The PDK used here is IHP SG13G2 with a modified .lib file: the timing, capacitance and power values were changed, while the .lef, .gds and wire RC files are unchanged. All results below are for the modified .lib, and differ from what the original PDK gives.

==> config.mk <==
export PLATFORM = ihp-sg13g2
export DESIGN_NAME = mem_port_arbiter
export DESIGN_NICKNAME = d
export VERILOG_FILES = /design/src/rtl/mem_arb_pkg.sv /design/src/rtl/mem_arb_timer.sv /design/src/rtl/mem_port_arbiter.sv
export SDC_FILE = /design/constraint.sdc
export NUM_CORES = 1
export LEC_CHECK = 0
export BUFFER_PORTS_ARGS = -buffer_cell sg13g2_buf_2
export CAP_MARGIN = 25
export CORE_MARGIN = 18
export CORE_UTILIZATION = 35
export CTS_CLUSTER_DIAMETER = 30
export DETAILED_ROUTE_END_ITERATION = 7
export LIB_FILES = /design/modified/sg13g2_stdcell_typ_1p20V_25C.lib
export SLEW_MARGIN = 20
export SYNTH_ARGS = -nofsm -noshare
export SYNTH_HDL_FRONTEND = slang
export SYNTH_SLANG_ARGS = --single-unit
==> constraint.sdc <==
create_clock -name clk_i -period 1.8 [get_ports clk_i]
set_clock_uncertainty 0.05 [all_clocks]
set_input_delay 0.54 -clock clk_i [delete_from_list [all_inputs] [get_ports clk_i]]
set_output_delay 0.54 -clock clk_i [all_outputs]
set_load 0.005 [all_outputs]
==> src/rtl/mem_arb_pkg.sv <==
`default_nettype none
// ============================================================================
// Module      : mem_arb_pkg
// Description : Shared types for the unified-memory port arbiter: arbiter
//               state encoding, access owner encoding and the default word
//               returned to a requester when the memory never answers.
// Revision    : 1.0 - initial release
// ============================================================================
package mem_arb_pkg;

    typedef enum logic [1:0] {
        S_IDLE = 2'd0,
        S_BUSY = 2'd1,
        S_RESP = 2'd2
    } arb_state_t;

    typedef enum logic {
        OWN_IF = 1'b0,
        OWN_D  = 1'b1
    } arb_owner_t;

    localparam logic [31:0] ERR_DATA_DEFAULT = 32'hDEADBEEF;

endpackage : mem_arb_pkg
`default_nettype wire

==> src/rtl/mem_arb_timer.sv <==
`default_nettype none
// ============================================================================
// Module      : mem_arb_timer
// Description : Loadable up-counter with synchronous clear and enable and a
//               terminal-count flag. The counter holds at TC_VAL instead of
//               wrapping, so o_tc stays asserted until cleared or reloaded.
// Ports       : clk, rst        - clock, synchronous active-high reset
//               i_clr           - clear to zero (highest priority)
//               i_load          - load i_load_val
//               i_load_val      - value loaded by i_load
//               i_en            - count up by one
//               o_tc            - count equals TC_VAL
// Revision    : 1.0 - initial release
// ============================================================================
module mem_arb_timer #(
    parameter int TC_VAL = 15,
    parameter int CNT_W  = (TC_VAL > 0) ? $clog2(TC_VAL + 1) : 1
) (
    input  logic             clk,
    input  logic             rst,
    input  logic             i_clr,
    input  logic             i_load,
    input  logic [CNT_W-1:0] i_load_val,
    input  logic             i_en,
    output logic             o_tc
);

    localparam logic [CNT_W-1:0] C_TC = CNT_W'(TC_VAL);

    logic [CNT_W-1:0] r_cnt;
    logic             w_tc;

    assign w_tc = (r_cnt == C_TC);

    always_ff @(posedge clk) begin
        if (rst) begin
            r_cnt <= '0;
        end else if (i_clr) begin
            r_cnt <= '0;
        end else if (i_load) begin
            r_cnt <= i_load_val;
        end else if (i_en && !w_tc) begin
            r_cnt <= r_cnt + 1'b1;
        end
    end

    assign o_tc = w_tc;

endmodule : mem_arb_timer
`default_nettype wire

==> src/rtl/mem_port_arbiter.sv <==
`default_nettype none
// ============================================================================
// Module      : mem_port_arbiter
// Description : Shares one single-ported memory between instruction fetch
//               and MEM-stage data access. Each access runs IDLE -> BUSY ->
//               RESP. Data wins ties, but after D_BURST_MAX consecutive data
//               grants with fetch waiting, fetch is granted. A BUSY phase
//               that sees no mem_ack_i for TIMEOUT_CYC cycles is completed
//               with ERR_DATA and raises the sticky err_o.
// Ports       : clk_i, rst_i                   - clock, sync active-high reset
//               if_req_i/if_addr_i             - fetch request (level)
//               if_ack_o/if_rdata_o            - fetch completion, read word
//               d_req_i/d_we_i/d_addr_i/d_wdata_i - data request (level)
//               d_ack_o/d_rdata_o              - data completion, read word
//               mem_req_o/mem_we_o/mem_addr_o/mem_wdata_o - memory request
//               mem_ack_i/mem_rdata_i          - memory completion, read data
//               stall_o                        - any request still unanswered
//               err_o                          - sticky timeout flag
// Revision    : 1.0 - initial release
// ============================================================================
module mem_port_arbiter
    import mem_arb_pkg::*;
#(
    parameter int                ADDR_W      = 32,
    parameter int                DATA_W      = 32,
    parameter int                D_BURST_MAX = 2,
    parameter int                TIMEOUT_CYC = 16,
    parameter logic [DATA_W-1:0] ERR_DATA    = DATA_W'(ERR_DATA_DEFAULT)
) (
    input  logic              clk_i,
    input  logic              rst_i,
    input  logic              if_req_i,
    input  logic [ADDR_W-1:0] if_addr_i,
    output logic              if_ack_o,
    output logic [DATA_W-1:0] if_rdata_o,
    input  logic              d_req_i,
    input  logic              d_we_i,
    input  logic [ADDR_W-1:0] d_addr_i,
    input  logic [DATA_W-1:0] d_wdata_i,
    output logic              d_ack_o,
    output logic [DATA_W-1:0] d_rdata_o,
    output logic              mem_req_o,
    output logic              mem_we_o,
    output logic [ADDR_W-1:0] mem_addr_o,
    output logic [DATA_W-1:0] mem_wdata_o,
    input  logic              mem_ack_i,
    input  logic [DATA_W-1:0] mem_rdata_i,
    output logic              stall_o,
    output logic              err_o
);

    localparam int BURST_W = (D_BURST_MAX > 0) ? $clog2(D_BURST_MAX + 1) : 1;
    localparam logic [BURST_W-1:0] C_BURST_MAX = BURST_W'(D_BURST_MAX);
    localparam int TMO_TC  = (TIMEOUT_CYC > 0) ? TIMEOUT_CYC - 1 : 0;
    localparam int TMO_W   = (TMO_TC > 0) ? $clog2(TMO_TC + 1) : 1;

    arb_state_t        r_state;
    arb_state_t        w_state_nxt;
    arb_owner_t        r_owner;
    logic [BURST_W-1:0] r_burst;
    logic              r_mem_req;
    logic              r_mem_we;
    logic [ADDR_W-1:0] r_mem_addr;
    logic [DATA_W-1:0] r_mem_wdata;
    logic [DATA_W-1:0] r_if_rdata;
    logic [DATA_W-1:0] r_d_rdata;
    logic              r_err;

    logic              w_grant_d;
    logic              w_grant_if;
    logic              w_grant;
    logic              w_done;
    logic              w_tmo_tc;
    logic              w_tmo_clr;
    logic              w_tmo_en;
    logic [DATA_W-1:0] w_rsp_data;

    // ------------------------------------------------------------------
    // State register
    // ------------------------------------------------------------------
    always_ff @(posedge clk_i) begin
        if (rst_i) begin
            r_state <= S_IDLE;
        end else begin
            r_state <= w_state_nxt;
        end
    end

    // ------------------------------------------------------------------
    // Next state, grant selection and completion detect
    // ------------------------------------------------------------------
    always_comb begin
        w_state_nxt = r_state;
        w_grant_d   = 1'b0;
        w_grant_if  = 1'b0;
        w_done      = 1'b0;
        case (r_state)
            S_IDLE: begin
                // Data wins unless fetch is waiting and the burst budget is spent.
                if (d_req_i && (!if_req_i || (r_burst != C_BURST_MAX))) begin
                    w_grant_d = 1'b1;
                end else if (if_req_i) begin
                    w_grant_if = 1'b1;
                end
                if (w_grant_d || w_grant_if) begin
                    w_state_nxt = S_BUSY;
                end
            end
            S_BUSY: begin
                // A real ack takes precedence over a coincident timeout.
                if (mem_ack_i || w_tmo_tc) begin
                    w_done      = 1'b1;
                    w_state_nxt = S_RESP;
                end
            end
            S_RESP: begin
                w_state_nxt = S_IDLE;
            end
            default: begin
                w_state_nxt = S_IDLE;
            end
        endcase
    end

    assign w_grant    = w_grant_d | w_grant_if;
    assign w_rsp_data = mem_ack_i ? mem_rdata_i : ERR_DATA;

    // ------------------------------------------------------------------
    // Request, response and bookkeeping registers
    // ------------------------------------------------------------------
    always_ff @(posedge clk_i) begin
        if (rst_i) begin
            r_owner     <= OWN_IF;
            r_burst     <= '0;
            r_mem_req   <= 1'b0;
            r_mem_we    <= 1'b0;
            r_mem_addr  <= '0;
            r_mem_wdata <= '0;
            r_if_rdata  <= '0;
            r_d_rdata   <= '0;
            r_err       <= 1'b0;
        end else begin
            if (w_grant) begin
                r_owner     <= w_grant_d ? OWN_D : OWN_IF;
                r_mem_req   <= 1'b1;
                r_mem_we    <= w_grant_d & d_we_i;
                r_mem_addr  <= w_grant_d ? d_addr_i : if_addr_i;
                r_mem_wdata <= w_grant_d ? d_wdata_i : '0;
            end

            if (w_done) begin
                r_mem_req <= 1'b0;
                r_mem_we  <= 1'b0;
                if (r_owner == OWN_IF) begin
                    r_if_rdata <= w_rsp_data;
                end else if (!r_mem_we) begin
                    r_d_rdata <= w_rsp_data;
                end
                if (!mem_ack_i) begin
                    r_err <= 1'b1;
                end
            end

            // Count data grants made while fetch is kept waiting.
            if (!if_req_i) begin
                r_burst <= '0;
            end else if (w_grant_d) begin
                if (r_burst != C_BURST_MAX) begin
                    r_burst <= r_burst + 1'b1;
                end
            end else if (w_grant_if) begin
                r_burst <= '0;
            end
        end
    end

    // ------------------------------------------------------------------
    // Timeout counter: restarts on each grant, runs only while BUSY
    // ------------------------------------------------------------------
    assign w_tmo_clr = (r_state == S_RESP);
    assign w_tmo_en  = (r_state == S_BUSY);

    mem_arb_timer #(
        .TC_VAL (TMO_TC),
        .CNT_W  (TMO_W)
    ) u_tmo_timer (
        .clk        (clk_i),
        .rst        (rst_i),
        .i_clr      (w_tmo_clr),
        .i_load     (w_grant),
        .i_load_val ({TMO_W{1'b0}}),
        .i_en       (w_tmo_en),
        .o_tc       (w_tmo_tc)
    );

    // ------------------------------------------------------------------
    // Outputs
    // ------------------------------------------------------------------
    assign if_ack_o    = (r_state == S_RESP) && (r_owner == OWN_IF);
    assign d_ack_o     = (r_state == S_RESP) && (r_owner == OWN_D);
    assign if_rdata_o  = r_if_rdata;
    assign d_rdata_o   = r_d_rdata;
    assign mem_req_o   = r_mem_req;
    assign mem_we_o    = r_mem_we;
    assign mem_addr_o  = r_mem_addr;
    assign mem_wdata_o = r_mem_wdata;
    assign err_o       = r_err;
    assign stall_o     = (if_req_i & ~if_ack_o) | (d_req_i & ~d_ack_o);

endmodule : mem_port_arbiter
`default_nettype wire

==> ihp-sg13g2_excerpts/config.mk <==
# From ihp-sg13g2/config.mk (excerpt)
# The design's config.mk overrides what is set with ?=.
export DONT_USE_CELLS += \
sg13g2_lgcp_1 \
sg13g2_sighold \
sg13g2_slgcp_1 \
sg13g2_dfrbp_2
export IO_PLACER_V ?= Metal2
export IO_PLACER_H ?= Metal3
export CORE_MARGIN ?= 17.5
export PLACE_DENSITY ?= 0.65
export MIN_ROUTING_LAYER    ?= Metal2
export MAX_ROUTING_LAYER    ?= Metal5
==> ihp-sg13g2_excerpts/tech.lef <==
# From ihp-sg13g2/lef/sg13g2_tech.lef (excerpt)
LAYER Metal2
  TYPE ROUTING ;
  DIRECTION VERTICAL ;
  PITCH 0.48 ;
  WIDTH 0.20 ;
END Metal2
LAYER Metal3
  TYPE ROUTING ;
  DIRECTION HORIZONTAL ;
  PITCH 0.42 ;
  WIDTH 0.20 ;
END Metal3
LAYER Metal4
  TYPE ROUTING ;
  DIRECTION VERTICAL ;
  PITCH 0.48 ;
  WIDTH 0.20 ;
END Metal4
LAYER Metal5
  TYPE ROUTING ;
  DIRECTION HORIZONTAL ;
  PITCH 0.42 ;
  WIDTH 0.20 ;
END Metal5
# From ihp-sg13g2/lef/sg13g2_stdcell.lef (excerpt)
SITE CoreSite
  CLASS CORE ;
  SIZE 0.48 BY 3.78 ;
END CoreSite
==> ihp-sg13g2_excerpts/setRC.tcl <==
# From ihp-sg13g2/setRC.tcl (excerpt)
# kohm/um and pF/um, for estimates until the routed wires are extracted.
set_layer_rc -layer Metal2 -resistance 2.53519E-03 -capacitance 1.69121E-04
set_layer_rc -layer Metal3 -resistance 1.54329E-03 -capacitance 1.82832E-04
set_layer_rc -layer Metal4 -resistance 6.31424E-04 -capacitance 1.66454E-04
set_layer_rc -layer Metal5 -resistance 6.84051E-04 -capacitance 8.57431E-05
set_wire_rc -signal -resistance 2.07259E-03 -capacitance 1.73072E-04
set_wire_rc -clock -resistance 2.48603E-03 -capacitance 1.44812E-04
==> ihp-sg13g2_excerpts/modified/cells.lib <==
/* modified .lib: these are not the original PDK's values */
/* Excerpt of the modified library that the flow read. Cells: for some kinds of gate, the type with
   the most instances after synthesis of run 1. Some cells of the worst setup path after synthesis
   of run 1 are included. Some of that path's arcs have their delay table, with only the index
   points near the path's slews and loads. Where several tables fit an arc's edges, the slowest sets
   its delay; tables that set no delay on this path are left out. The other tables are samples, cut
   to their first index points. Everything else is left out. */
/* /design/modified/sg13g2_stdcell_typ_1p20V_25C.lib (modified) */
library (sg13g2_stdcell_typ_1p20V_25C) {
  delay_model : table_lookup;
  capacitive_load_unit (1,pf);
  leakage_power_unit : "1pW";
  time_unit : "1ns";
  voltage_unit : "1V";
  nom_voltage : 1.2;
  power_lut_template (POWER_7x7ds1) {
    variable_1 : input_transition_time;
    variable_2 : total_output_net_capacitance;
  }
  lu_table_template (TIMING_DELAY_7x7ds1) {
    variable_1 : input_net_transition;
    variable_2 : total_output_net_capacitance;
  }
  power_lut_template (passive_POWER_7x1ds1) {
    variable_1 : input_transition_time;
  }
  cell (sg13g2_a21oi_1) {
    area : 9.072;
    pin (Y) {
      direction : "output";
      function : "!((A1*A2)+B1)";
      timing () {
        related_pin : "A2";
        timing_sense : negative_unate;
        timing_type : combinational;
        cell_fall (TIMING_DELAY_7x7ds1) {
          index_1 ("0.0186, 0.0966");
          index_2 ("0.001, 0.0234");
          values ( \
            "0.0537835, 0.170039", \
            "0.089206, 0.215967" \
          );
        }
      }
    }
    pin (A1) {
      direction : "input";
      capacitance : 0.00213988;
    }
    pin (A2) {
      direction : "input";
      capacitance : 0.00216514;
    }
    pin (B1) {
      direction : "input";
      capacitance : 0.00204359;
    }
  }
  cell (sg13g2_a221oi_1) {
    area : 14.5152;
    cell_leakage_power : 80.5066;
    pin (Y) {
      direction : "output";
      function : "!((A1*A2)+(B1*B2)+C1)";
      timing () {
        related_pin : "B2";
        timing_sense : negative_unate;
        timing_type : combinational;
        when : "(A1 * !A2 * B1 * !C1)";
        cell_rise (TIMING_DELAY_7x7ds1) {
          index_1 ("0.0186, 0.0966");
          index_2 ("0.001, 0.0234, 0.039");
          values ( \
            "0.132023, 0.377487, 0.546308", \
            "0.167608, 0.415236, 0.584466" \
          );
        }
      }
      internal_power () {
        related_pin : "C1";
        rise_power (POWER_7x7ds1) {
          index_1 ("0.0186, 0.0966, 0.174");
          index_2 ("0.001, 0.0234");
          values ( \
            "0.00227644, 0.00246731", \
            "0.00218892, 0.00232133", \
            "0.00227114, 0.00232435" \
          );
        }
      }
    }
    pin (A1) {
      direction : "input";
      capacitance : 0.00210625;
    }
    pin (A2) {
      direction : "input";
      capacitance : 0.00213175;
    }
    pin (B1) {
      direction : "input";
      capacitance : 0.00207642;
    }
    pin (B2) {
      direction : "input";
      capacitance : 0.00214462;
    }
    pin (C1) {
      direction : "input";
      capacitance : 0.00202769;
    }
  }
  cell (sg13g2_and3_1) {
    area : 12.7008;
    cell_leakage_power : 80.6641;
    pin (X) {
      direction : "output";
      function : "(A*B*C)";
      timing () {
        related_pin : "C";
        timing_sense : positive_unate;
        timing_type : combinational;
        cell_rise (TIMING_DELAY_7x7ds1) {
          index_1 ("0.0186, 0.0966");
          index_2 ("0.001, 0.0234");
          values ( \
            "0.146212, 0.25322", \
            "0.18744, 0.295376" \
          );
        }
      }
    }
    pin (A) {
      direction : "input";
      capacitance : 0.00215536;
    }
    pin (B) {
      direction : "input";
      capacitance : 0.00213725;
    }
    pin (C) {
      direction : "input";
      capacitance : 0.00214411;
    }
  }
  cell (sg13g2_buf_1) {
    area : 7.2576;
    cell_leakage_power : 71.7061;
    pin (X) {
      direction : "output";
      function : "A";
    }
    pin (A) {
      direction : "input";
      capacitance : 0.00226339;
    }
  }
  cell (sg13g2_buf_2) {
    area : 9.072;
    pin (X) {
      direction : "output";
      function : "A";
      timing () {
        related_pin : "A";
        timing_sense : positive_unate;
        timing_type : combinational;
        cell_rise (TIMING_DELAY_7x7ds1) {
          index_1 ("0.0186, 0.0966");
          index_2 ("0.001, 0.0468");
          values ( \
            "0.0532649, 0.119892", \
            "0.088833, 0.156487" \
          );
        }
      }
    }
    pin (A) {
      direction : "input";
      capacitance : 0.00261926;
    }
  }
  cell (sg13g2_buf_8) {
    area : 23.5872;
    pin (X) {
      direction : "output";
      function : "A";
      timing () {
        related_pin : "A";
        timing_sense : positive_unate;
        timing_type : combinational;
        cell_rise (TIMING_DELAY_7x7ds1) {
          index_1 ("0.0186, 0.0966, 0.174");
          index_2 ("0.001, 0.1872, 0.312");
          values ( \
            "0.0530769, 0.122275, 0.163949", \
            "0.0889946, 0.15931, 0.200842", \
            "0.112362, 0.184543, 0.225986" \
          );
        }
      }
    }
    pin (A) {
      direction : "input";
      capacitance : 0.00856578;
    }
  }
  cell (sg13g2_dfrbpq_1) {
    area : 48.9888;
    cell_leakage_power : 245.048;
    pin (Q) {
      direction : "output";
      function : "IQ";
      timing () {
        related_pin : "CLK";
        timing_sense : non_unate;
        timing_type : rising_edge;
        cell_rise (TIMING_DELAY_7x7ds1) {
          index_1 ("0.0186, 0.0966, 0.174");
          index_2 ("0.001, 0.0234");
          values ( \
            "0.121923, 0.172814", \
            "0.151229, 0.202568", \
            "0.171251, 0.222495" \
          );
        }
      }
    }
    pin (CLK) {
      direction : "input";
      capacitance : 0.00213265;
      internal_power () {
        rise_power (passive_POWER_7x1ds1) {
          index_1 ("0.0186, 0.0966, 0.174");
          values ( \
            "0.012041, 0.0116199, 0.0116487" \
          );
        }
      }
    }
    pin (D) {
      direction : "input";
      capacitance : 0.00109311;
    }
    pin (RESET_B) {
      direction : "input";
      capacitance : 0.00391673;
    }
    ff (IQ,IQN) {
      clear : "RESET_B'";
      clocked_on : "CLK";
      next_state : "D";
    }
  }
  cell (sg13g2_inv_1) {
    area : 5.4432;
    cell_leakage_power : 34.6518;
    pin (Y) {
      direction : "output";
      function : "!(A)";
      timing () {
        related_pin : "A";
        timing_sense : negative_unate;
        timing_type : combinational;
        cell_rise (TIMING_DELAY_7x7ds1) {
          index_1 ("0.0186, 0.0966");
          index_2 ("0.001, 0.0234");
          values ( \
            "0.0187139, 0.0772562", \
            "0.0362484, 0.115915" \
          );
        }
      }
      internal_power () {
        related_pin : "A";
        rise_power (POWER_7x7ds1) {
          index_1 ("0.0186, 0.0966");
          index_2 ("0.001, 0.0234, 0.039");
          values ( \
            "0.00142727, 0.00183538, 0.00182977", \
            "0.00142684, 0.0016082, 0.00168026" \
          );
        }
      }
    }
    pin (A) {
      direction : "input";
      capacitance : 0.00249468;
    }
  }
  cell (sg13g2_nand2_1) {
    area : 7.2576;
    cell_leakage_power : 51.1847;
    pin (Y) {
      direction : "output";
      function : "!(A*B)";
    }
    pin (A) {
      direction : "input";
      capacitance : 0.00216445;
    }
    pin (B) {
      direction : "input";
      capacitance : 0.00223359;
    }
  }
  cell (sg13g2_nand3b_1) {
    area : 12.7008;
    pin (Y) {
      direction : "output";
      function : "!(!A_N*B*C)";
      timing () {
        related_pin : "B";
        timing_sense : negative_unate;
        timing_type : combinational;
        cell_rise (TIMING_DELAY_7x7ds1) {
          index_1 ("0.0186, 0.0966");
          index_2 ("0.001, 0.0234");
          values ( \
            "0.0312187, 0.0997724", \
            "0.0610298, 0.146174" \
          );
        }
      }
    }
    pin (A_N) {
      direction : "input";
      capacitance : 0.00166692;
    }
    pin (B) {
      direction : "input";
      capacitance : 0.00222982;
    }
    pin (C) {
      direction : "input";
      capacitance : 0.00224238;
    }
  }
  cell (sg13g2_nor2_1) {
    area : 7.2576;
    cell_leakage_power : 37.3156;
    pin (Y) {
      direction : "output";
      function : "!(A+B)";
      timing () {
        related_pin : "A";
        timing_sense : negative_unate;
        timing_type : combinational;
        cell_rise (TIMING_DELAY_7x7ds1) {
          index_1 ("0.0186, 0.0966");
          index_2 ("0.001, 0.0234");
          values ( \
            "0.0570491, 0.235167", \
            "0.0892304, 0.277494" \
          );
        }
      }
    }
    pin (A) {
      direction : "input";
      capacitance : 0.00282783;
    }
    pin (B) {
      direction : "input";
      capacitance : 0.00271473;
    }
  }
  cell (sg13g2_o21ai_1) {
    area : 9.072;
    cell_leakage_power : 81.0496;
    pin (Y) {
      direction : "output";
      function : "!((A1+A2)*B1)";
      timing () {
        related_pin : "A1";
        timing_sense : negative_unate;
        timing_type : combinational;
        cell_rise (TIMING_DELAY_7x7ds1) {
          index_1 ("0.0186, 0.0966, 0.174");
          index_2 ("0.001, 0.0234");
          values ( \
            "0.0942465, 0.315314", \
            "0.134441, 0.361005", \
            "0.160576, 0.400109" \
          );
        }
      }
    }
    pin (A1) {
      direction : "input";
      capacitance : 0.00323669;
    }
    pin (A2) {
      direction : "input";
      capacitance : 0.00320698;
    }
    pin (B1) {
      direction : "input";
      capacitance : 0.00308124;
    }
  }
  cell (sg13g2_or2_1) {
    area : 9.072;
    cell_leakage_power : 57.4475;
    pin (X) {
      direction : "output";
      function : "(A+B)";
      timing () {
        related_pin : "A";
        timing_sense : positive_unate;
        timing_type : combinational;
        cell_rise (TIMING_DELAY_7x7ds1) {
          index_1 ("0.0186, 0.0966");
          index_2 ("0.001, 0.0234");
          values ( \
            "0.0822954, 0.178618", \
            "0.136554, 0.233641" \
          );
        }
      }
    }
    pin (A) {
      direction : "input";
      capacitance : 0.00244406;
    }
    pin (B) {
      direction : "input";
      capacitance : 0.00227415;
    }
  }
  cell (sg13g2_tiehi) {
    area : 7.2576;
    cell_leakage_power : 23.2264;
    pin (L_HI) {
      direction : "output";
      function : "1";
    }
  }
}
# results with the modified .lib
# The excerpt's cells in the synthesized netlist of run 1
# lib_cell n total_area_um2
set synth_cell_usage {}
lappend synth_cell_usage {dfrbpq_1 140 6858.4}
lappend synth_cell_usage {inv_1 86 468.1}
lappend synth_cell_usage {a221oi_1 80 1161.2}
lappend synth_cell_usage {a21oi_1 54 489.9}
lappend synth_cell_usage {buf_1 47 341.1}
lappend synth_cell_usage {nor2_1 43 312.1}
lappend synth_cell_usage {nand2_1 38 275.8}
lappend synth_cell_usage {o21ai_1 21 190.5}
lappend synth_cell_usage {buf_2 12 108.9}
lappend synth_cell_usage {buf_8 2 47.2}
lappend synth_cell_usage {and3_1 2 25.4}
lappend synth_cell_usage {nand3b_1 2 25.4}
lappend synth_cell_usage {or2_1 1 9.1}
lappend synth_cell_usage {tiehi 1 7.3}
lappend synth_cell_usage {{other types (10)} 96 953.0}
lappend synth_cell_usage {total 625 11273.3}

# Cell delays on the worst setup path before layout of run 1
# OpenSTA, ideal clock, no wires.
dict set report synth_launch {
  path_kind {input -> register}
  input_arrival_ns 0.5400
}
# lib_cell pins edges in_slew_ns load_cap_pF arc_delay_ns
set synth_path_arcs {}
lappend synth_path_arcs {nand3b_1 B->Y fall->rise 0.0000 0.0045 0.0342}
lappend synth_path_arcs {and3_1 C->X rise->rise 0.0445 0.0027 0.1679}
lappend synth_path_arcs {buf_2 A->X rise->rise 0.0469 0.0140 0.0853}
lappend synth_path_arcs {buf_8 A->X rise->rise 0.0392 0.0299 0.0734}
lappend synth_path_arcs {buf_8 A->X rise->rise 0.0278 0.0220 0.0651}
lappend synth_path_arcs {a21oi_1 A2->Y rise->fall 0.0236 0.0021 0.0618}
lappend synth_path_arcs {a221oi_1 B2->Y fall->rise 0.0448 0.0011 0.1449}
dict set report synth_path_end {
  t_arrival_ns 1.1725
  required_ns 1.6383
  path_slack_ns 0.4657
}

# results with the modified .lib
==> results.toml, run 1 <==
[timing]
hold_viol = 0
setup_viol = 0
rsz0062_at_grt = "no"
min_period_over_period = 0.9040
drv_fanout = 1
hold_slack_ps = 202.8
relSlewSlack = 0.8441
finalSetupTns_ps = 0
worstMarginPinSlew_ps = 390.9
slew_viol_final = 0
max_freq_ghz = 0.6145
period_needed_ps = 1627

[logic_synthesis]
ys_types = 24
postSynthAreaPerCell_sq_um = 18.04
syn-cell-area_sq_mm = 0.01127
yosysTopAreaCellShare = 0.6084
ys_ff_latch = 140
synthCells = 625
synth_most_common_cell = "dfrbpq_1"
ys_top_cells_by_count = "140 x dfrbpq_1, 86 x inv_1, 80 x a221oi_1"
synth_flop_cell = "dfrbpq_1"
yosys-top-cells-area = "dfrbpq_1 61%, a221oi_1 10%, a21oi_1 4.3%"
yosysTopAreaCell = "dfrbpq_1"
yosysSeqAreaShare = 0.6084
yosys_warnings = 1

[pwr]
p_sw_uw = 1512
peakVddDrop_mv = 8.051
p_int_uw = 7211
clkPwrFrac = 0.363
seqPwrFrac = 0.565
p_comb_frac = 0.072
sw_frac_of_total = 0.1733
power_density_mw_per_mm2 = 527.5
p_leak_uw = 0.4621

[worst_setup_path]
slowest_delay_ps = 170
reg2regPathDepth = 7
endpoint_kind = "output port"
r2r_slack_ps = 350
r2r-end = "mem_addr_o[20]$_SDFFE_PP0P_"
worst-path-buf-inv = 2
arrival_ps = 1040
cp_cell_sequence = "nor2b_1, nand2_1, a22oi_1, inv_1, buf_2"
timing.rr.start = "r_state[1]$_SDFFE_PP0P_"
start_kind = "register"
cpMaxStageDelayCell = "dfrbpq_1"
worstSetupPathType = "reg -> out"
worstPathRequired_ps = 1210
critPathMaxFanout = 6
path_delay_family = "simple AND/OR/NAND/NOR gates"

[floorplanning]
start_util = 0.3545
num_tap_cells = 0
core_sq_mm = 0.03181
die_area_sq_mm = 0.04643
io_pins = 268
die_x_microns = 215.5
row_count = 47
die_h_microns = 215.5

[global_route]
gr-total-overflow = 0
grt_max_degree = 17
grt_pass1_wl_microns = 44630
antenna_found_initial = 0
grtUsageTotal = 0.08488
grt_pass1_vias = 6279

[clocking]
clock_latency_ps = 350
cts.repair.resized = 0
clk_pin_slew_worst_paths_ps = 20
cts_root_buffer = "buf_8"
hold_buffers = 0
cts_sinks = 140
htree_num_levels = 5
cts_tree = "built"
clock_tree.buffer_depth = 3
cts_setup_buffers = 0
cts_buffers = 49

[final_layout]
final-seq-area_sq_mm = 0.006858
fin_nets = 1244
drive_gt1_frac = 0.2929
multi_input_comb_area_sq_mm = 0.003444
area_growth_pct = 46.67
layoutNonFillerInstCount = 1120
nFillCells = 1810
diodes = 0

[route]
wl_microns = 30730
routed-wl-metal4_microns = 810
firstDrtPassIters = 5
route.detailed.drc = 0
wl_per_cell_microns = 27.44
wl_metal2_microns = 17070
wl_metal3_microns = 12850
initialDrtViolationCount = 354
antenna_left = 0
viasPerCell = 5.375
vias = 6020

[min_path]
hold_start = "mem_addr_o[28]$_SDFFE_PP0P_"
holdPathEnd = "mem_addr_o[28]$_SDFFE_PP0P_"
whs_path_depth = 2
hold_class = "reg -> reg"

[outcome]
violations = "fanout limit"
status = "finished, violations left"

[placed_design]
port_buffers = 267
dp.cells = 1059
dp_hpwl_microns = 24350
gp_congestion = 0.5598

[job]
drv_cap = 0
-- final cells by class --
cell class,count,area share
clock buffer,61,0.09623
inverter,86,0.02831
multi-input combinational,337,0.2083
sequential,140,0.4147
tie,140,0.06144
timing repair buffer,356,0.1910
-- through the flow --
stage          cell area [sq um]  power [uW]  setup slack (ps)    util
2_1_floorplan              12280        5225             465.7       -
3_5_place_dp               14950        5591             73.52  0.4699
6_report                   16540        8724             172.8  0.5199
3_3_place_gp               14930        5579             204.2  0.4694
5_1_grt                    16540        9032             64.88  0.5199
4_1_cts                    16540        8770             146.5  0.5199
-- registers in the layout (all words and copies together), names as in the netlist --
name               flops
mem_wdata_o           32
err_o                  1
r_burst                2
mem_we_o               1
mem_req_o              1
u_tmo_timer.r_cnt      4
if_rdata_o            32
mem_addr_o            32
d_rdata_o             32
r_owner                1
r_state                2
-- cells in the final DEF, fill, tap and decap left out, drive strengths merged --
cell and count:
buf 417, dfrbpq 140, tiehi 140, inv 86, a221oi 80, a21oi 54
nor2 44, nand2 38, a22oi 36, nor2b 28, o21ai 21, nand3 19
nor3 5, nand2b 3, nand3b 2, and3 2, nand4 2, or2 1
and2 1, and4 1
-- logic make-up after synthesis --
kind of cell,share of synthesized area
AO/OA/AOI/OAI,0.1980
buffers and inverters,0.08562
AND/OR/NAND/NOR,0.1074
flip-flops,0.6084
other,0.0006438
-- power groups by stage --
stage          combinational (uW)  clock [uW]  sequential (uW)
2_1_floorplan                 271           0             4950
3_3_place_gp                  619           0             4960
3_5_place_dp                  627           0             4960
4_1_cts                       631        3210             4930
5_1_grt                       715        3370             4940
6_report                      631        3160             4930
-- worst register-to-register path: stages, from the launching register on --
cell and delay [ps]:
dfrbpq_1 160, nor2_1 170, and3_1 310, buf_8 110, buf_2 70, buf_1 140
a21oi_1 110, a221oi_1 190
-- how the worst max path moves through the flow --
stage | start | endpoint | cells past startpoint
3_5_place_dp | if_req_i | mem_addr_o[20]$_SDFFE_PP0P_ | 8
6_report | r_state[1]$_SDFFE_PP0P_ | stall_o | 5
3_3_place_gp | if_req_i | mem_addr_o[13]$_SDFFE_PP0P_ | 7
4_1_cts | r_state[1]$_SDFFE_PP0P_ | stall_o | 5
2_1_floorplan | if_req_i | mem_addr_o[15]$_SDFFE_PP0P_ | 7
5_1_grt | r_state[1]$_SDFFE_PP0P_ | stall_o | 5
-- per-layer routing --
metal	part of all wire	track usage
Metal2	0.56	0.2195
Metal3	0.42	0.1289
Metal4	0.026	0.0006664
Metal5	0	0
Note: power is estimated with default switching activity, not from simulation.
==> run 2: changes to the inputs <==
CORE_ASPECT_RATIO = 1.2   (was not set)
MAX_ROUTING_LAYER = Metal4   (was not set)
PLACE_DENSITY_LB_ADDON = 0.12   (was not set)
# results with the modified .lib
==> run 2 against run 1 <==
  * The flow still finishes with violations (fanout limit)
  * Die area up 0.11%
  * Non-clock buffer count decreased by 2
  * Global-route usage rose by 3.0 points
  * Power decreased by 0.55%
  * Cell area barely moved
  * Worst hold slack hardly changed
  * Critical path depth stayed put
  * Via count shrank 3.2%
  * Cell count down 0.18%
  * Routed wire length is 4.3% lower
  * Flip-flop and latch count unchanged
  * Largest power group unchanged
==> results.toml, run 2 (synthesized netlist as in run 1, its figures left out) <==
[route]
route.detailed.drc = 0
antenna_left = 0
viasPerCell = 5.210
vias = 5825
initialDrtViolationCount = 318
wl_per_cell_microns = 26.32
firstDrtPassIters = 4
wl_microns = 29420

[final_layout]
area_growth_pct = 46.52
multi_input_comb_area_sq_mm = 0.003447
drive_gt1_frac = 0.2970
diodes = 0
final-seq-area_sq_mm = 0.006858
mostFrequentLayoutCells = "272 x buf_2, 140 x dfrbpq_1, 140 x tiehi, 86 x inv_1, 86 x buf_1"
layoutNonFillerInstCount = 1118
final_common_cell = "buf_2"
nFillCells = 1879
fin_nets = 1242
final_area_sq_mm = 0.01652

[global_route]
grt_pass1_wl_microns = 44080
antenna_found_initial = 0
gr-total-overflow = 0
grtUsageTotal = 0.1150
grt_pass1_vias = 6369
grt_max_degree = 17

[worst_setup_path]
r2r_slack_ps = 450
r2r-end = "mem_addr_o[13]$_SDFFE_PP0P_"
worst-path-buf-inv = 2
reg2regPathDepth = 6
endpoint_kind = "output port"
arrival_ps = 1040
start_kind = "register"
worstPathRequired_ps = 1210
slowest_delay_ps = 170
path_delay_family = "simple AND/OR/NAND/NOR gates"
cp_cell_sequence = "nor2b_2, nand2_1, a22oi_1, inv_1, buf_2"
critical_path_depth = 5
critPathMaxFanout = 6
cp-startpoint = "r_state[1]$_SDFFE_PP0P_"
crit_end = "stall_o"
cpMaxStageDelayCell = "dfrbpq_1"
worstSetupPathType = "reg -> out"
timing.rr.start = "r_state[0]$_SDFFE_PP0P_"

[floorplanning]
io_pins = 268
start_util = 0.3584
num_tap_cells = 0
core_sq_mm = 0.03146
row_count = 51
die_x_microns = 199.8
die_h_microns = 232.6
die_area_sq_mm = 0.04648

[placed_design]
dpl_cell_area_sq_mm = 0.01493
dp.cells = 1057
gp_congestion = 0.7133
port_buffers = 267
dp_hpwl_microns = 23840

[pwr]
power_density_mw_per_mm2 = 525.2
peakVddDrop_mv = 4.588
p_leak_uw = 0.4470

[clocking]
cts_tree = "built"
cts_sinks = 140
cts_root_buffer = "buf_8"
cts_buffers = 49
clk_pin_slew_worst_paths_ps = 20
clock_latency_ps = 350
clock_tree.buffer_depth = 3
htree_num_levels = 5

[min_path]
hold_class = "reg -> reg"

[timing]
min_period_over_period = 0.9040
max_freq_ghz = 0.6146
drv_fanout = 1
slew_viol_final = 0
hold_viol = 0
worstMarginPinSlew_ps = 395.9
period_needed_ps = 1627
setup_viol = 0
finalSetupTns_ps = 0
rsz0062_at_grt = "no"
relSlewSlack = 0.8421

[job]
drv_cap = 0

[outcome]
violations = "fanout limit"
status = "finished, violations left"
[run 2: cell count changes in the layout (fill, tap and decap cells not counted)]
cell	delta
buf_1	-5
buf_4	+6
buf_8	-3
nor2b_2	+1
nor2b_1	-1
[run 2: worst register-to-register path, delay by kind of cell (launching register included)]
kind | cells | stage delay, ps
AND/OR/NAND/NOR | 2 | 430
AO/OA/AOI/OAI | 2 | 300
buffers and inverters | 2 | 280
flip-flops | 1 | 170
[run 2: routing by layer]
layer | global-route usage | wire length [microns] | share of wire
Metal4 | 0.0002796 | 343 | 0.012
Metal2 | 0.2035 | 15600 | 0.53
Metal3 | 0.1361 | 13480 | 0.46
Metal5 | - | 0 | 0
[run 2: power breakdown]
part	internal (uW)	switching (uW)	total, uW
sequential	4870	62.2	4930
combinational	258	356	615
clock	2080	1050	3130
[run 2: area by class of cell]
cell class / instances / area share
Sequential cell: 140 / 0.4152
Clock buffer: 61 / 0.09632
Multi-Input combinational cell: 337 / 0.2087
Timing Repair Buffer: 354 / 0.1900
Inverter: 86 / 0.02834
Tie cell: 140 / 0.06150
[run 2: timing repair]
item,4_1_cts,5_1_grt
setup buffers,0,0
gates resized for setup,0,1
setup endpoints to repair,0,1
hold buffers,0,0
[run 2: worst min path at each step]
stage                                startpoint                           to  slack, ps  cells past startpoint
detailed placement  if_rdata_o[28]$_SDFFE_PP0P_  if_rdata_o[28]$_SDFFE_PP0P_        200                      2
finish              mem_addr_o[18]$_SDFFE_PP0P_  mem_addr_o[18]$_SDFFE_PP0P_        200                      2
global placement     mem_addr_o[0]$_SDFFE_PP0P_   mem_addr_o[0]$_SDFFE_PP0P_        200                      2
global route        mem_addr_o[19]$_SDFFE_PP0P_  mem_addr_o[19]$_SDFFE_PP0P_        210                      2
CTS                 if_rdata_o[28]$_SDFFE_PP0P_  if_rdata_o[28]$_SDFFE_PP0P_        210                      2
floorplan                    err_o$_SDFFE_PP0P_           err_o$_SDFFE_PP0P_        190                      2
[run 2: per-stage QoR]
stage | power, uW | setup slack (ps) | utilization | hold WS (ps)
2_1_floorplan | 5225 | 465.7 | - | 190.8
3_3_place_gp | 5578 | 195.0 | 0.4744 | 195.1
3_5_place_dp | 5582 | 166.4 | 0.4744 | 201.3
4_1_cts | 8736 | 113.6 | 0.5250 | 206.9
5_1_grt | 8986 | 18.25 | 0.5251 | 214.4
6_report | 8676 | 172.8 | 0.5251 | 202.3
==> run 3: changes to the inputs <==
ABC_AREA = 1   (was not set)
# results with the modified .lib
==> run 3 against run 2 <==
  * The run still ends with fanout limit unresolved
  * Sequential share of layout area shrank 3.3 points
  * Power grew 2.9%
  * Area after synthesis grew 16%
  * Register-to-register slack gained 50 ps
  * Core utilization shrank 3.4 points
  * Cell area grew 8.6%
  * Flip-flop and latch count is the same
  * Count of clock-buffer cells in the layout is the same
  * Critical path type unchanged
==> results.toml, run 3 <==
[timing]
min_period_over_period = 0.8762
relSlewSlack = 0.8498
drv_fanout = 1
max_freq_ghz = 0.6340
slew_viol_final = 0
period_needed_ps = 1577
rsz0062_at_grt = "no"
worstMarginPinSlew_ps = 376.7
hold_viol = 0
finalSetupTns_ps = 0
setup_viol = 0

[final_layout]
final_area_sq_mm = 0.01793
area_growth_pct = 37.66
final-seq-area_sq_mm = 0.006858
mostFrequentLayoutCells = "268 x buf_2, 171 x inv_1, 149 x nand2_1, 140 x dfrbpq_1, 140 x tiehi"
fin_nets = 1498
drive_gt1_frac = 0.2387
nFillCells = 2262
final_common_cell = "buf_2"
diodes = 0
multi_input_comb_area_sq_mm = 0.004456

[global_route]
grt_util_metal2 = 0.1931
grt_max_degree = 17
grt_most_used_layer = "Metal2"
grt_pass1_wl_microns = 48180
grtUsageTotal = 0.1107
use_metal4 = 0
grtUsagemetal3 = 0.1327
grt_pass1_vias = 7122
gr-total-overflow = 0
antenna_found_initial = 0

[pwr]
clkPwrFrac = 0.354
power_density_mw_per_mm2 = 497.8
seqPwrFrac = 0.559
p_leak_uw = 0.5460
p_comb_frac = 0.087
p_int_uw = 7349
sw_frac_of_total = 0.1767
peakVddDrop_mv = 9.199
p_sw_uw = 1577

[worst_setup_path]
worstSetupPathType = "reg -> out"
worstPathRequired_ps = 1210
critPathMaxFanout = 5
cp_cell_sequence = "inv_1, nand3_1, nand2_1, o21ai_1, buf_2"
worst-path-buf-inv = 2
endpoint_kind = "output port"
arrival_ps = 990
path_delay_family = "simple AND/OR/NAND/NOR gates"
slowest_delay_ps = 180
start_kind = "register"
cpMaxStageDelayCell = "nand3_1"

[logic_synthesis]
yosysTopAreaCell = "dfrbpq_1"
yosysTopAreaCellShare = 0.5265
synth_most_common_cell = "inv_1"
ys_top_cells_by_count = "171 x inv_1, 149 x nand2_1, 140 x dfrbpq_1"
yosysSeqAreaShare = 0.5265
postSynthAreaPerCell_sq_um = 14.75
yosys-top-cells-area = "dfrbpq_1 53%, nand2b_1 9.4%, nand2_1 8.3%"
synth_flop_cell = "dfrbpq_1"
ys_ff_latch = 140
synthCells = 883
ys_types = 21
syn-cell-area_sq_mm = 0.01303
yosys_warnings = 1

[floorplanning]
num_tap_cells = 0
die_area_sq_mm = 0.05247
io_pins = 268
die_h_microns = 247.3
die_x_microns = 212.1
start_util = 0.3567
row_count = 55
core_sq_mm = 0.03652

[clocking]
hold_buffers = 0
clk_pin_slew_worst_paths_ps = 20
cts_buffers = 49
clock_tree.buffer_depth = 3
htree_num_levels = 5
cts_sinks = 140
cts.repair.resized = 0
cts_tree = "built"
cts_root_buffer = "buf_8"
clock_latency_ps = 350
cts_setup_buffers = 0

[route]
route.detailed.drc = 0
viasPerCell = 4.833
vias = 6640
wl_microns = 31540
firstDrtPassIters = 4
initialDrtViolationCount = 426
wl_per_cell_microns = 22.96
antenna_left = 0

[outcome]
violations = "fanout limit"
status = "finished, violations left"

[placed_design]
gp_congestion = 0.6723
dp_hpwl_microns = 25580
port_buffers = 267
dpl_cell_area_sq_mm = 0.01634

[job]
drv_cap = 0

[min_path]
hold_class = "reg -> reg"
[run 3: path summary, 6_finish.rpt]
kind / from / endpoint / slack (ps) / cells after the start
setup / recovery: r_owner$_SDFFE_PP0P_ / stall_o / 220 / 5
hold / removal: mem_addr_o[9]$_SDFFE_PP0P_ / mem_addr_o[9]$_SDFFE_PP0P_ / 190 / 2
setup reg to reg: u_tmo_timer.r_cnt[0]$_SDFFE_PP0P_ / if_rdata_o[29]$_SDFFE_PP0P_ / 500 / 9
hold reg to reg: mem_addr_o[9]$_SDFFE_PP0P_ / mem_addr_o[9]$_SDFFE_PP0P_ / 190 / 2
[run 3: metal layers]
layer,wire length (microns),up-vias
Metal1,-,3686
Metal2,16380,2893
Metal3,14770,61
Metal4,388,0
Metal5,0,-
[run 3: worst register-to-register path, stage delays in order (launching register included)]
cell      delay [ps]
dfrbpq_1         150
nand2_1           60
inv_2             40
nand2_2           60
nand2_2           90
nand3_1          350
buf_1            220
nand2b_1          70
nand3_1           80
inv_1             30
[run 3: power groups by stage]
stage	combinational [uW]	clock, uW	sequential (uW)
detailed placement	783	0	5030
floorplan	441	0	5010
global route	895	3380	5010
global placement	781	0	5030
CTS	788	3220	5000
finish	774	3160	4990
[run 3: final cells by class]
class,instances,area share
Tie cell,140,0.05666
Clock buffer,61,0.08873
Sequential cell,140,0.3824
Multi-Input combinational cell,506,0.2485
Timing Repair Buffer,352,0.1696
Inverter,175,0.05413
[run 3: stage by stage]
| stage | utilization | power (uW) | hold slack, ps | worst slack, ps | std cells |
|---|---|---|---|---|---|
| after floorplan | - | 5455 | 180.5 | 514.9 | 1022 |
| after global placement | 0.4474 | 5808 | 182.0 | 109.4 | 1313 |
| after detailed placement | 0.4474 | 5811 | 186.5 | 112.0 | 1313 |
| after CTS | 0.4910 | 9002 | 193.0 | 180.8 | 1374 |
| after global routing | 0.4910 | 9286 | 202.0 | 97.37 | 1374 |
| final | 0.4910 | 8927 | 190.1 | 222.8 | 1374 |
[run 3: cell families after synthesis]
group	count (synthesis)	synth area share
other	1	0.0005571
AO/OA/AOI/OAI	40	0.02813
flip-flops	140	0.5265
buffers and inverters	236	0.1309
AND/OR/NAND/NOR	466	0.3139
